--- config.mk ---
export PLATFORM = asap7
export DESIGN_NAME = fiber_req_arbiter
export DESIGN_NICKNAME = d
export VERILOG_FILES = /design/src/rtl/fiber_req_arbiter.sv
export SDC_FILE = /design/constraint.sdc
export NUM_CORES = 1
export LEC_CHECK = 0
export ABC_AREA = 0
export BUFFER_PORTS_ARGS = -buffer_cell BUFx2_ASAP7_75t_R
export CAP_MARGIN = 20
export CORE_MARGIN = 1.2
export CORE_UTILIZATION = 42
export CORNER = TC
export DETAILED_ROUTE_END_ITERATION = 8
export PLACE_DENSITY = 0.77
export RECOVER_POWER = 25
export SYNTH_ARGS = -nofsm -noshare
export SYNTH_HDL_FRONTEND = slang
export SYNTH_SLANG_ARGS = --single-unit
export TNS_END_PERCENT = 20
--- constraint.sdc ---
# times in ps, capacitances in fF
create_clock -name i_clk -period 545 [get_ports i_clk]
set_input_delay 109 -clock i_clk [delete_from_list [all_inputs] [get_ports i_clk]]
set_output_delay 109 -clock i_clk [all_outputs]
set_load 0.5 [all_outputs]
--- src/rtl/fiber_req_arbiter.sv ---
// Purpose : round-robin arbiter sharing one fiberBank request port between NUM_PE PEs; READ/CONSUME IDs kept in an in-order tag FIFO to steer responses back.
// Latency : PE accepted at edge N -> registered bank command valid from cycle N+1; response path is combinational from bank inputs and FIFO head.
// Backpr. : bank command held stable until i_type_ready; READ/CONSUME skipped while RSP_DEPTH outstanding; bank response stalled by head PE's rready.
// Ports   : i_pe_* / o_pe_ready  per-PE request side (packed NUM_PE lanes)
//           o_pe_r* / i_pe_rready response back to PEs (rdata broadcast, rvalid one-hot)
//           o_request_type/o_addr/o_data/o_type_valid/i_type_ready  bank request
//           i_bank_rdata/i_bank_rvalid/o_bank_rready  bank response; o_illegal drop pulse
module fiber_req_arbiter #(
    parameter int NUM_PE     = 4,
    parameter int DATA_WIDTH = 16,
    parameter int ADDR_WIDTH = 64,
    parameter int RSP_DEPTH  = 4
) (
    input  logic                         i_clk,
    input  logic                         i_reset,
    input  logic [4*NUM_PE-1:0]          i_pe_request_type,
    input  logic [ADDR_WIDTH*NUM_PE-1:0] i_pe_addr,
    input  logic [DATA_WIDTH*NUM_PE-1:0] i_pe_data,
    input  logic [NUM_PE-1:0]            i_pe_valid,
    output logic [NUM_PE-1:0]            o_pe_ready,
    output logic [DATA_WIDTH-1:0]        o_pe_rdata,
    output logic [NUM_PE-1:0]            o_pe_rvalid,
    input  logic [NUM_PE-1:0]            i_pe_rready,
    output logic                         o_illegal,
    output logic [3:0]                   o_request_type,
    output logic [ADDR_WIDTH-1:0]        o_addr,
    output logic [DATA_WIDTH-1:0]        o_data,
    output logic                         o_type_valid,
    input  logic                         i_type_ready,
    input  logic [DATA_WIDTH-1:0]        i_bank_rdata,
    input  logic                         i_bank_rvalid,
    output logic                         o_bank_rready
);
    localparam int IDW = (NUM_PE > 1) ? $clog2(NUM_PE) : 1;
    localparam int AW  = (RSP_DEPTH > 1) ? $clog2(RSP_DEPTH) : 1;
    localparam int CW  = AW + 1;
    localparam logic [IDW:0]  NPE       = (IDW + 1)'(NUM_PE);
    localparam logic [CW-1:0] FULL_CNT  = CW'(RSP_DEPTH);
    localparam logic [3:0]    T_READ    = 4'b0010;
    localparam logic [3:0]    T_CONSUME = 4'b1000;

    typedef enum logic {IDLE, ISSUE} state_t;

    function automatic logic is_tagged(input logic [3:0] t);
        return (t == T_READ) || (t == T_CONSUME);
    endfunction

    function automatic logic [IDW-1:0] next_id(input logic [IDW-1:0] id);
        return (id == IDW'(NUM_PE - 1)) ? '0 : id + 1'b1;
    endfunction

    state_t                 state_q, state_d;
    logic [IDW-1:0]         rr_ptr_q, rr_ptr_d;
    logic [3:0]             cmd_type_q, cmd_type_d;
    logic [ADDR_WIDTH-1:0]  cmd_addr_q, cmd_addr_d;
    logic [DATA_WIDTH-1:0]  cmd_data_q, cmd_data_d;
    logic [IDW-1:0]         cmd_id_q, cmd_id_d;
    logic                   illegal_q, illegal_d;
    logic [IDW-1:0]         tag_mem_q [RSP_DEPTH];
    logic [IDW-1:0]         tag_mem_d [RSP_DEPTH];
    logic [AW-1:0]          wr_ptr_q, wr_ptr_d, rd_ptr_q, rd_ptr_d;
    logic [CW-1:0]          cnt_q, cnt_d;

    logic                   fifo_full, fifo_empty, push, pop;
    logic [IDW-1:0]         head_id;
    logic [NUM_PE-1:0]      elig;
    logic                   grant_vld;
    logic [IDW-1:0]         grant_id;
    logic [IDW:0]           scan_idx;
    logic [3:0]             win_type;
    logic [ADDR_WIDTH-1:0]  win_addr;
    logic [DATA_WIDTH-1:0]  win_data;

    assign fifo_full  = (cnt_q == FULL_CNT);
    assign fifo_empty = (cnt_q == '0);
    assign head_id    = tag_mem_q[rd_ptr_q];

    // A READ/CONSUME needs a free tag slot; everything else (incl. illegal) may always go.
    always_comb begin
        elig = '0;
        for (int k = 0; k < NUM_PE; k++) begin
            elig[k] = i_pe_valid[k] & ~(fifo_full & is_tagged(i_pe_request_type[4*k +: 4]));
        end
    end

    // First eligible PE at or after rr_ptr, modulo NUM_PE.
    always_comb begin
        grant_vld = 1'b0;
        grant_id  = '0;
        scan_idx  = '0;
        for (int i = 0; i < NUM_PE; i++) begin
            scan_idx = {1'b0, rr_ptr_q} + (IDW + 1)'(i);
            if (scan_idx >= NPE) begin
                scan_idx = scan_idx - NPE;
            end
            if (!grant_vld && elig[scan_idx[IDW-1:0]]) begin
                grant_vld = 1'b1;
                grant_id  = scan_idx[IDW-1:0];
            end
        end
        // No acceptance while a command is pending or while reset is asserted.
        if (i_reset || (state_q != IDLE)) begin
            grant_vld = 1'b0;
        end
    end

    always_comb begin
        win_type   = '0;
        win_addr   = '0;
        win_data   = '0;
        o_pe_ready = '0;
        for (int k = 0; k < NUM_PE; k++) begin
            if (grant_id == IDW'(k)) begin
                win_type      = i_pe_request_type[4*k +: 4];
                win_addr      = i_pe_addr[ADDR_WIDTH*k +: ADDR_WIDTH];
                win_data      = i_pe_data[DATA_WIDTH*k +: DATA_WIDTH];
                o_pe_ready[k] = grant_vld;
            end
        end
    end

    always_comb begin
        state_d    = state_q;
        rr_ptr_d   = rr_ptr_q;
        cmd_type_d = cmd_type_q;
        cmd_addr_d = cmd_addr_q;
        cmd_data_d = cmd_data_q;
        cmd_id_d   = cmd_id_q;
        illegal_d  = 1'b0;
        push       = 1'b0;
        case (state_q)
            IDLE: begin
                if (grant_vld) begin
                    if ($onehot(win_type)) begin
                        cmd_type_d = win_type;
                        cmd_addr_d = win_addr;
                        cmd_data_d = win_data;
                        cmd_id_d   = grant_id;
                        state_d    = ISSUE;
                    end else begin
                        // Accepted and dropped; pointer moves on so the offender does not hog the port.
                        illegal_d = 1'b1;
                        rr_ptr_d  = next_id(grant_id);
                    end
                end
            end
            ISSUE: begin
                if (i_type_ready) begin
                    push     = is_tagged(cmd_type_q);
                    rr_ptr_d = next_id(cmd_id_q);
                    state_d  = IDLE;
                end
            end
            default: state_d = IDLE;
        endcase
    end

    // Response steering: only the oldest outstanding requester may take bank data.
    always_comb begin
        o_pe_rvalid   = '0;
        o_bank_rready = 1'b0;
        if (!fifo_empty) begin
            o_pe_rvalid[head_id] = i_bank_rvalid;
            o_bank_rready        = i_pe_rready[head_id];
        end
    end

    assign o_pe_rdata = i_bank_rdata;
    assign pop        = i_bank_rvalid & o_bank_rready;

    always_comb begin
        tag_mem_d = tag_mem_q;
        if (push) begin
            tag_mem_d[wr_ptr_q] = cmd_id_q;
        end
        wr_ptr_d = wr_ptr_q + AW'(push);
        rd_ptr_d = rd_ptr_q + AW'(pop);
        cnt_d    = cnt_q + CW'(push) - CW'(pop);
    end

    always_ff @(posedge i_clk) begin
        if (i_reset) begin
            state_q    <= IDLE;
            rr_ptr_q   <= '0;
            cmd_type_q <= '0;
            cmd_addr_q <= '0;
            cmd_data_q <= '0;
            cmd_id_q   <= '0;
            illegal_q  <= 1'b0;
            wr_ptr_q   <= '0;
            rd_ptr_q   <= '0;
            cnt_q      <= '0;
            for (int j = 0; j < RSP_DEPTH; j++) begin
                tag_mem_q[j] <= '0;
            end
        end else begin
            state_q    <= state_d;
            rr_ptr_q   <= rr_ptr_d;
            cmd_type_q <= cmd_type_d;
            cmd_addr_q <= cmd_addr_d;
            cmd_data_q <= cmd_data_d;
            cmd_id_q   <= cmd_id_d;
            illegal_q  <= illegal_d;
            wr_ptr_q   <= wr_ptr_d;
            rd_ptr_q   <= rd_ptr_d;
            cnt_q      <= cnt_d;
            tag_mem_q  <= tag_mem_d;
        end
    end

    assign o_type_valid   = (state_q == ISSUE);
    assign o_request_type = cmd_type_q;
    assign o_addr         = cmd_addr_q;
    assign o_data         = cmd_data_q;
    assign o_illegal      = illegal_q;

endmodule

Yosys cells after proc, flatten, opt, wreduce, memory -nomap -nowiden
Index checks and enable logic that the tools add are counted.
- multiplexer cells: 62
- reductions and logical operators: 19
- shifts and indexed selects: 0
- $add $sub $neg: 16
- div/mod/pow operators: 0
- bitwise gates (word level): 18
- equality and inequality tests: 19
- multiply operators: 0
- magnitude comparators: 13
- operator list (operator ; count):
    two-way mux 64 bit ; 4
    two-way mux 16 bit ; 4
    two-way mux 2 bit ; 16
    two-way mux 1 bit ; 22
    == test 4 x 2 -> 1 bit, second input constant ; 5
    == test 4 bit, second input constant ; 5
    two-way mux 4 bit ; 5
    greater-or-equal comparator 3 bit, second input constant ; 5
    < comparator 2 x 3 -> 1 bit, second input constant ; 5
    binary-select mux 1 bit (select 2 bit) ; 5
    AND 1 bit ; 9
    bitwise mux 8 bit ; 1
    subtractor 2 x 1 -> 2 bit, second input constant ; 4
    adder 2 x 2 -> 3 bit, second input constant ; 2
    == test 2 bit, second input constant ; 3
    logical OR 1 bit ; 6
    != test 2 bit, second input constant ; 3
    NOT 1 bit ; 6
    NOT 2 -> 3 bit ; 2
    AND reduction 3 bit ; 2
    logical AND 1 bit ; 5
    adder 1 x 1 -> 2 bit ; 2
    adder 2 x 1 -> 2 bit ; 2
    adder 2 x 1 -> 2 bit, second input constant ; 2
    20 further kinds ; 22
- memories: 0
- input bits: 364
- latch bits: 0
- RAM bits: 0
- register bits: 105
- bits in read-only memories: 0

Longest topological paths before layout
Gate-level depths: netlist (run 1).
- depth after elaboration: 28
- depth in mapped cells: 15
- mapped depth without buffers: 13

Worst setup path after synthesis (run 1)
No wires, ideal clock.
- path type: input-to-reg
- start point: input port i_pe_request_type[5]
- end point: register cmd_addr_q[18], in the netlist o_addr[18]
- path buffers: 3
- stages: 13
- setup slack: 27.3 ps
- arrival: 497.9 ps
- path through: XNOR2x1 -> OR5x1 -> AO32x1 -> AOI21x1 -> OAI21x1 -> BUFx6f -> AO211x2 -> OA211x2 -> OA21x2 -> OAI21x1 -> BUFx3 -> BUFx3 -> AO21x1
- word-level cells in the longest chain between the ends: 26
- ends and longest elaborated chain (item ; line ; source):
    start: declaration ; 16 ; input logic [4*NUM_PE-1:0] i_pe_request_type,
    == test 4 x 2 -> 1 bit / == test 4 bit (equally long branches) ; 45 ; return (t == T_READ) || (t == T_CONSUME);
    logical OR 1 bit ; 45 ;
    AND 1 bit ; 82 ; elig[k] = i_pe_valid[k] & ~(fifo_full & is_tagged(i_pe_request_type[4*k +: 4]));
    NOT 1 bit ; 82 ;
    AND 1 bit ; 82 ;
    binary-select mux 1 bit (select 2 bit) ; 96 ; if (!grant_vld && elig[scan_idx[IDW-1:0]]) begin
    two-way mux 1 bit (implied by the code) ; 96 ;
    two-way mux 1 bit ; 96 ;
    [7 not listed] ; n/a ;
    logical AND 1 bit ; 96 ;
    two-way mux 2 bit ; 96 ;
    logical NOT 2 bit ; 113 ; if (grant_id == IDW'(k)) begin
    two-way mux 4 bit (4 in series) ; 113 ;
    adder 1 x 1 -> 2 bit (implied by the code) ; 134 ; if ($onehot(win_type)) begin
    adder 2 x 2 -> 3 bit (implied by the code) ; 134 ;
    == test 3 x 1 -> 1 bit ; 134 ;
    AND reduction 3 bit (no source line) ; n/a ;
    end signal: assignment ; 200 ; cmd_addr_q <= cmd_addr_d;
    end: declaration ; 55 ; logic [ADDR_WIDTH-1:0] cmd_addr_q, cmd_addr_d;
Parallel ways exist; a longest one is shown, timed or not. The select of a mux whose other input is x is not followed.
A chain may end at the register's enable or synchronous reset.

Worst setup path after layout (run 1)
- start point: register cnt_q[1]
- end point: output port o_pe_ready[2]
- word-level cells in the longest chain between the ends: 18
- ends and longest elaborated chain (item ; line ; source):
    start: declaration ; 62 ; logic [CW-1:0] cnt_q, cnt_d;
    start signal: assignment ; 206 ; cnt_q <= cnt_d;
    == test 3 bit * ; 74 ; assign fifo_full = (cnt_q == FULL_CNT);
    AND 1 bit ; 82 ;
    NOT 1 bit ; 82 ;
    AND 1 bit ; 82 ;
    binary-select mux 1 bit (select 2 bit) ; 96 ;
    two-way mux 1 bit (implied by the code) ; 96 ;
    two-way mux 1 bit ; 96 ;
    logical NOT 1 bit ; 96 ;
    [2 not listed] ; n/a ;
    logical NOT 1 bit ; 96 ;
    logical AND 1 bit ; 96 ;
    two-way mux 1 bit ; 96 ;
    logical NOT 1 bit ; 96 ;
    logical AND 1 bit ; 96 ;
    two-way mux 2 bit / two-way mux 1 bit (equally long branches) ; 96 ;
    == test 2 bit / two-way mux 1 bit (equally long branches) ; 113, 102 ;
    two-way mux 1 bit * ; 113 ;
    end: declaration ; 20 ; output logic [NUM_PE-1:0] o_pe_ready,
Every way passes the cells marked *; elsewhere a longest branch is shown, timed or not. The select of a mux whose other input is x is not followed.

==> results of run 1 <==
## flip-flops by register name, summed over array words and instances, names as in the netlist
register and flops:
o_request_type 4, o_illegal 1, rr_ptr_q 2, o_addr 64
rd_ptr_q 2, cnt_q 3, o_type_valid 1, o_data 16
cmd_id_q 2, tag_mem_q 8, wr_ptr_q 2
## logic make-up (layout without fill, tap and decap cells)
family,count (synthesis),count (layout),share of synthesized area
adder cells (fa/ha/maj),1,1,0.00152
buffers and inverters,233,608,0.114
flip-flops,105,105,0.229
AND/OR/NAND/NOR,479,479,0.315
AO/OA/AOI/OAI,408,408,0.327
XOR/XNOR,12,12,0.0147
## repair_timing
item	CTS	global route
hold buffers	0	0
gates resized for setup	0	2
pin swaps	2	1
endpoints found under the setup margin	4	4
gates cloned	0	0
setup buffers	4	3
## stage by stage
step | setup slack (ps) | TNS, ps
2_1_floorplan | 27.3 | 0
3_3_place_gp | -2.97 | -33.6
3_5_place_dp | -10.6 | -471
4_1_cts | 9.46 | 0
5_1_grt | 0.935 | 0
6_report | 17.7 | 0
## cell usage in the layout (no fill, tap or decap), types with 27 or more instances in the layout
master,n
BUFx2,443
AND2x2,249
AO21x1,120
OA211x2,111
INVx1,108
DFFHQNx1,105
OA21x2,91
NOR2x1,89
OR3x1,86
AO21x2,51
BUFx3,27
## worst min-delay path, delay by kind of cell
kind                   cells  cell delay, ps
and+or+nand+nor            2              23
buffers and inverters      1              16
## worst max path at each step
| stage | startpoint | endpoint | slack, ps | cells past startpoint |
|---|---|---|---|---|
| global route | cnt_q[1] | o_pe_ready[2] | 0.9 | 8 |
| CTS | cnt_q[1] | o_pe_ready[2] | 9 | 8 |
| detailed placement | i_pe_request_type[5] | o_addr[21] | -11 | 13 |
| global placement | i_pe_request_type[5] | o_data[0] | -3 | 13 |
| floorplan | i_pe_request_type[5] | o_addr[18] | 27 | 13 |
| finish | cnt_q[1] | o_pe_ready[2] | 18 | 8 |
## final cells by class
| cell class | instances | area, um2 |
|---|---|---|
| Clock buffer | 13 | 1.94 |
| Sequential cell | 105 | 30.6 |
| Tap cell | 130 | 3.79 |
| Clock inverter | 2 | 0.190 |
| Inverter | 108 | 4.72 |
| Multi-Input combinational cell | 900 | 88.1 |
| Timing Repair Buffer | 485 | 37.5 |
| Fill cell | 1687 | 145 |
## power groups by stage
stage	Clock (uW)	Sequential, uW	Combinational (uW)
after floorplan	0	474	694
after global placement	0	487	877
after detailed placement	0	487	882
after CTS	154	475	889
after global routing	160	481	933
final	151	474	889
## routing by layer
layer,vias up,track usage,part of all wire
M7,-,0,0
M6,2,0.00169,0.0016
M5,12,0.0446,0.078
M4,279,0.0478,0.13
M3,847,0.194,0.42
M2,6173,0.242,0.37
M1,4883,-,-
==> flow_summary_export.csv, run 1 <==
group,metric,value,unit
power_and_ir_drop,p_leak,0.165,uW
outcome,status,"finished clean",
setup_path,rrSetupSlack,48,ps
clock_network,cts_buffer_depth,2,
logic_synthesis,syn-num-nets,1603,
logic_synthesis,ys_types,33,
setup_path,timing.rr.end,"o_addr[27]",
power_and_ir_drop,finalPower,1510,uW
cells_and_area,final_core_util,0.535,
setup_path,crit_fanout,83,
clock_network,clock_latency,68,ps
sta,hold_violations,0,
logic_synthesis,synth-main-ff-cell,"DFFHQNx1",
route,vias,12200,
global_routing,grt_pass1_vias,11500,
global_routing,grt_use_total,0.108,
route,drc,0,
logic_synthesis,yosysSeqAreaShare,0.229,
setup_path,crit_path_cell_trace,"NAND2x1 -> OR5x1 -> AO32x1 -> AOI21x1 -> OA21x2 -> BUFx10 -> AND3x1 -> BUFx2",
setup_path,crit_path_max_incr_delay,62,ps
place,io_buffers,442,
sta,post-route-min-period,527,ps
cells_and_area,n_antenna_cell,0,
setup_path,r2r_start,"cnt_q[1]",
die,coreArea,312,um2
route,drtIter0Drc,269,
cells_and_area,area_delta_synth_final,24.6,%
power_and_ir_drop,netSwitchingPower,534,uW
setup_path,arrival,418,ps
sta,rsz0062_at_grt,"false",
logic_synthesis,synth_top_area_frac,0.229,
setup_path,crit_path_end_kind,"output pin",
setup_path,start_kind,"register",
hold_path,min_to,"o_type_valid",
clock_network,cts_tree,"done",
logic_synthesis,netlist_area,134,um2
clock_network,clkTransAtPathRegs,32,ps
place,gp_congestion,0.607,
clock_network,htreeDepth,3,
route,avgRoutedWirePerCell,2.19,um
die,die_x,20.3,um
power_and_ir_drop,p_seq_frac,0.313,
place,placed_area,164,um2
power_and_ir_drop,combPwrFrac,0.587,
power_and_ir_drop,internal-power,980,uW
global_routing,grt_max_degree,90,
setup_path,critPathTopFamily,"simple AND/OR/NAND/NOR gates",
power_and_ir_drop,p_sw_frac,0.353,
sta,finClkSkew,5.72,ps
sta,setup_viol,0,
job,cap_viol_max_count,0,
logic_synthesis,synthCells,1238,
place,place.detailed.instances,1721,
place,hpwl,2950,um
logic_synthesis,netlist_top_cells_count,"249 x AND2x2, 121 x AO21x1, 111 x OA211x2",
die,fp.dieH,20.3,um
power_and_ir_drop,power_frac_clock,0.100,
sta,fin_crit_sh,0.967,
cells_and_area,stdcell_area,167,um2
die,rows,65,
logic_synthesis,yosysMostFrequentCell,"AND2x2",
logic_synthesis,synth_area_leaders,"DFFHQNx1 23%, AND2x2 16%, OA211x2 9.7%",
cells_and_area,layout.nets,1974,
global_routing,overflow,0,
setup_path,required,436,ps
logic_synthesis,synth.avg_cell_area,0.108,um2
die,dieArea,410,um2
sta,tightestPinTransition,238,ps
logic_synthesis,synth_area_leader_cell,"DFFHQNx1",
logic_synthesis,ys_ff_latch,105,
setup_path,slowest_stage,"DFFHQNx1",
route,routed_via_density,7.00,
route,m3_wirelength,1600,um
clock_network,cts_buffers,9,
die,num_io_pins,475,
setup_path,reg2reg_depth,13,
route,drt-pass1-iter-count,4,
global_routing,grt_pass1_wl,5840,um
sta,max_slew_margin,0.257,
setup_path,crit_buf_inv,2,
die,initial_core_util,0.429,
clock_network,cts_root_buf,"BUFx4",
cells_and_area,final_layout_size_suffix_gt1_frac,0.637,
hold_path,hp-class,"in -> reg",
route,ant_nets,0,
power_and_ir_drop,cellPowerDensity,9080,nW/um2
power_and_ir_drop,ir_worst_vdd,2.16,mV
route,routed_wl,3820,um
hold_path,hold_depth,3,
sta,hold_slack,62.7,ps
cells_and_area,fin_cells,1743,
sta,final-max-slew-violation-count,0,
sta,fmax,1.90,GHz
logic_synthesis,async_flop_share,0,
route,route.m4.wl,514,um
clock_network,cts.sinks,105,
route,m2Wirelength,1400,um
hold_path,min_from,"i_type_ready",
logic_synthesis,yosys_warnings,1,
setup_path,criticalPathCategory,"reg -> out",
No activity file was read; power rests on OpenSTA's default activity.
==> run 2, diff against run 1 <==
Settings changed: CTS_BUF_LIST set to BUFx4_ASAP7_75t_R, SETUP_SLACK_MARGIN set to 5.0.
==> flow_summary_export.csv, run 2 (synthesis results as in run 1) <==
group,metric,value,unit
outcome,status,"finished clean",
die,num_io_pins,475,
cells_and_area,fillers,1687,
hold_path,hp-class,"in -> reg",
sta,max_slew_margin,0.230,
place,placed_area,164,um2
setup_path,timing.rr.end,"o_addr[27]",
sta,setup_viol,0,
clock_network,clock_latency,68,ps
cells_and_area,mostFrequentLayoutCell,"BUFx2",
place,gp_congestion,0.607,
clock_network,cts_buffer_depth,2,
setup_path,crit_path_end_kind,"output pin",
setup_path,r2r_start,"cnt_q[1]",
global_routing,grt_pass1_vias,11500,
place,io_buffers,442,
cells_and_area,final_layout_size_suffix_gt1_frac,0.637,
route,drt-pass1-iter-count,4,
setup_path,rrSetupSlack,37,ps
global_routing,grt_use_total,0.108,
hold_path,min_to,"o_type_valid",
route,vias,12200,
clock_network,cts_tree,"done",
cells_and_area,multiInputGateArea,88.1,um2
setup_path,crit_fanout,61,
global_routing,grt_max_degree,90,
sta,post-route-min-period,526,ps
sta,finClkSkew,5.54,ps
sta,setup_ws,19.1,ps
sta,final-max-slew-violation-count,0,
clock_network,postCtsHoldBufs,0,
sta,fin_crit_sh,0.965,
die,coreArea,312,um2
setup_path,arrival,417,ps
route,routed_via_density,6.98,
job,cap_viol_max_count,0,
cells_and_area,register_area,30.6,um2
route,routed_wl,3820,um
route,drtIter0Drc,302,
setup_path,required,436,ps
die,die_x,20.3,um
clock_network,htreeDepth,3,
route,ant_nets,0,
cells_and_area,area_delta_synth_final,24.3,%
setup_path,start_kind,"register",
setup_path,criticalPathCategory,"reg -> out",
global_routing,overflow,0,
cells_and_area,stdcell_area,166,um2
clock_network,cts.sinks,105,
die,initial_core_util,0.429,
power_and_ir_drop,ir_worst_vdd,2.16,mV
power_and_ir_drop,cellPowerDensity,8920,nW/um2
sta,tightestPinTransition,246,ps
sta,fmax,1.90,GHz
route,drc,0,
die,dieArea,410,um2
setup_path,reg2reg_depth,14,
hold_path,min_from,"i_type_ready",
die,fp.dieH,20.3,um
cells_and_area,n_antenna_cell,0,
hold_path,hold_depth,3,
clock_network,cts_buffers,9,
sta,rsz0062_at_grt,"true",
die,rows,65,
power_and_ir_drop,p_leak,0.164,uW
place,post-place-ws,-10.6,ps
cells_and_area,layout.nets,1976,
cells_and_area,mostFrequentLayoutCells,"441 x BUFx2, 249 x AND2x2, 120 x AO21x1",
route,avgRoutedWirePerCell,2.19,um
place,hpwl,2950,um
cells_and_area,largest_register_ff_count,64,
global_routing,grt_pass1_wl,5830,um
sta,hold_violations,0,
clock_network,clkTransAtPathRegs,32,ps
clock_network,cts_root_buf,"BUFx4",
## run 2: cell types whose count changed in the layout (fill, tap and decap cells not counted), sizes merged
| cell | before | now |
|---|---|---|
| INV | 110 | 112 |
## run 2: routing by layer
layer	vias up	GRT usage	routed length, um	part of all wire
M1	4887	-	-	-
M2	6143	0.242	1390	0.36
M3	858	0.194	1600	0.42
M4	283	0.0478	518	0.14
M5	12	0.0455	302	0.079
M6	2	0.00169	6	0.0016
M7	-	0	0	0
## run 2: timing repair
action                     in CTS  in global routing
setup endpoints to repair       4                  4
setup buffers                   4                  5
gates resized for setup         0                  2
pin swaps                       2                  3
## run 2: worst max-delay path by stage
stage                         startpoint            end  slack (ps)  cells past startpoint
finish                          cnt_q[1]  o_pe_ready[0]          19                      8
global route                    cnt_q[1]  o_pe_ready[0]           4                      8
CTS                             cnt_q[1]  o_pe_ready[2]           9                      8
detailed placement  i_pe_request_type[5]     o_addr[21]         -11                     13
global placement    i_pe_request_type[5]      o_data[0]          -3                     13
floorplan           i_pe_request_type[5]     o_addr[18]          27                     13
## run 2: cell type report
class,count,area share
tap,130,0.0228
sequential,105,0.184
inverter,108,0.0284
timing repair buffer,487,0.227
multi-input combinational,900,0.529
clock inverter,4,0.00219
clock buffer,11,0.00675
## run 2: worst max-delay path, stage by stage (launching register included)
cell	delay [ps]
DFFHQNx1	62
NAND2x1	23
OR5x1	59
NAND2x1	24
AO221x1	37
AO21x2	40
BUFx10	42
AND3x1	32
BUFx2	18
## run 2: power by group
part           internal, uW  total (uW)  switching, uW
registers               401         474           72.7
logic                   508         890            382
clock network          40.4         120           79.6
## run 2: per-stage QoR
step	std cells	total power (uW)	utilization	hold slack (ps)	setup TNS, ps
final	1745	1480	0.534	62.5	0
after global routing	1745	1540	0.534	57.5	0
after CTS	1740	1490	0.532	58.6	0
after detailed placement	1721	1370	0.526	68.2	-471
after global placement	1721	1360	0.526	68.3	-33.6
after floorplan	1238	1170	-	66.4	0
==> run 3, diff against run 2 <==
Settings changed: CORE_UTILIZATION 42 to 51, PLACE_DENSITY 0.77 to 0.9.
==> flow_summary_export.csv, run 3 (synthesis results as in run 1) <==
group,metric,value,unit
sta,tightestPinTransition,375,ps
setup_path,critPathTopFamily,"simple AND/OR/NAND/NOR gates",
power_and_ir_drop,power_frac_clock,0.079,
clock_network,htreeDepth,3,
power_and_ir_drop,combPwrFrac,0.602,
die,dieArea,346,um2
cells_and_area,final_core_util,0.646,
route,ant_nets,0,
cells_and_area,final_layout_size_suffix_gt1_frac,0.637,
setup_path,crit_path_end_kind,"output pin",
clock_network,clkTransAtPathRegs,33,ps
global_routing,grt_use_total,0.124,
cells_and_area,multiInputGateArea,88.1,um2
route,drt-pass1-iter-count,4,
hold_path,hold_depth,3,
global_routing,grt_pass1_vias,11600,
hold_path,min_from,"i_type_ready",
place,io_buffers,442,
setup_path,crit_buf_inv,3,
sta,post-route-min-period,518,ps
cells_and_area,mostFrequentLayoutCells,"441 x BUFx2, 249 x AND2x2, 120 x AO21x1",
setup_path,worstSetupPathDepth,9,
power_and_ir_drop,p_sw_frac,0.362,
sta,max_slew_margin,-0.173,
sta,finClkSkew,6.16,ps
route,route.m4.wl,542,um
die,num_io_pins,475,
die,fp.dieH,18.6,um
die,rows,59,
cells_and_area,mostFrequentLayoutCell,"BUFx2",
power_and_ir_drop,p_seq_frac,0.319,
place,hpwl,3010,um
sta,setup_viol,0,
cells_and_area,largest_register_ff_count,64,
job,cap_viol_max_count,0,
cells_and_area,n_antenna_cell,0,
sta,hold_slack,63.9,ps
clock_network,cts_root_buf,"BUFx4",
sta,final-max-slew-violation-count,33,
cells_and_area,register_area,30.6,um2
cells_and_area,layout.nets,1975,
setup_path,arrival,409,ps
sta,fmax,1.93,GHz
sta,fin_crit_sh,0.951,
setup_path,required,436,ps
setup_path,reg2reg_depth,13,
outcome,violations,"slew limit",
power_and_ir_drop,p_leak,0.164,uW
route,drc,0,
cells_and_area,fillers,1361,
clock_network,cts_buffers,9,
clock_network,cts_tree,"done",
place,gp_congestion,0.605,
power_and_ir_drop,ir_worst_vdd,3.81,mV
clock_network,cts.sinks,105,
setup_path,r2r_start,"cnt_q[0]",
setup_path,slowest_stage,"DFFHQNx1",
clock_network,clock_latency,68,ps
setup_path,cp-startpoint,"cnt_q[1]",
power_and_ir_drop,netSwitchingPower,537,uW
setup_path,criticalPathCategory,"reg -> out",
setup_path,start_kind,"register",
clock_network,ctsResizeCount,0,
die,coreArea,257,um2
outcome,status,"finished, violations left",
die,die_x,18.6,um
global_routing,grt_max_degree,90,
route,routed_wl,3770,um
power_and_ir_drop,internal-power,947,uW
global_routing,overflow,0,
global_routing,grt_pass1_wl,5690,um
sta,hold_violations,0,
route,drtIter0Drc,274,
clock_network,postCtsHoldBufs,0,
cells_and_area,area_delta_synth_final,24.1,%
setup_path,crit_path_max_incr_delay,62,ps
route,avgRoutedWirePerCell,2.17,um
route,vias,12300,
setup_path,crit_path_cell_trace,"NAND2x1 -> OR5x1 -> AO32x1 -> NAND2x2 -> OAI21x1 -> BUFx6f -> BUFx24 -> AND3x1 -> BUFx2",
hold_path,hp-class,"in -> reg",
sta,rsz0062_at_grt,"false",
die,initial_core_util,0.521,
route,routed_via_density,7.11,
power_and_ir_drop,cellPowerDensity,8930,nW/um2
setup_path,crit_fanout,66,
route,m3_wirelength,1680,um
clock_network,cts_buffer_depth,2,
route,m2Wirelength,1250,um
run 3: changes by cell type in the layout (fill, tap and decap cells not counted):
| cell | delta |
|---|---|
| INVx2 | +3 |
| BUFx4 | -2 |
| BUFx6f | -2 |
| BUFx10 | -1 |
| BUFx24 | +1 |
| BUFx3 | +1 |
| INVx3 | -1 |
| INVx4 | -1 |
| INVx5 | +1 |
| INVx6 | +1 |
run 3: path summary, 6_finish.rpt:
kind | end | slack (ps)
max | o_pe_ready[1] | 27
max reg2reg | o_addr[34] | 40
min reg2reg | o_type_valid | 70
min | o_type_valid | 64
run 3: layout make-up:
cell class | instances | area share
tap | 118 | 0.0207
clock buffer | 9 | 0.00553
timing repair buffer | 486 | 0.227
inverter | 108 | 0.0284
sequential | 105 | 0.184
clock inverter | 7 | 0.00360
multi-input combinational | 900 | 0.530
run 3: metal layers:
| layer | GRT usage | up-vias |
|---|---|---|
| M7 | 0 | - |
| M6 | 0.00446 | 4 |
| M5 | 0.0487 | 18 |
| M4 | 0.0551 | 285 |
| M3 | 0.238 | 965 |
| M2 | 0.267 | 6168 |
| M1 | - | 4887 |
run 3: stage by stage:
| step | setup WS, ps | cells | setup TNS (ps) | instance area [um2] | power [uW] |
|---|---|---|---|---|---|
| 6_report | 27.0 | 1733 | 0 | 166 | 1480 |
| 5_1_grt | 8.46 | 1733 | 0 | 166 | 1540 |
| 4_1_cts | 17.0 | 1730 | 0 | 166 | 1480 |
| 3_5_place_dp | -3.50 | 1712 | -27.3 | 164 | 1370 |
| 3_3_place_gp | 6.07 | 1712 | 0 | 164 | 1360 |
| 2_1_floorplan | 27.3 | 1238 | 0 | 134 | 1170 |
run 3: repair_timing:
item                                    4_1_cts  5_1_grt
pin swaps                                     1        1
endpoints found under the setup margin        2        2
setup buffers                                 2        3
run 3: power groups by stage:
stage | sequential (uW) | combinational, uW | clock, uW
2_1_floorplan | 474 | 694 | 0
3_3_place_gp | 485 | 878 | 0
3_5_place_dp | 486 | 886 | 0
4_1_cts | 474 | 892 | 118
5_1_grt | 479 | 934 | 125
6_report | 473 | 893 | 117
run 3: worst min-delay path, stage by stage:
cell and delay (ps):
BUFx2 16, OR3x1 16, NAND2x1 7
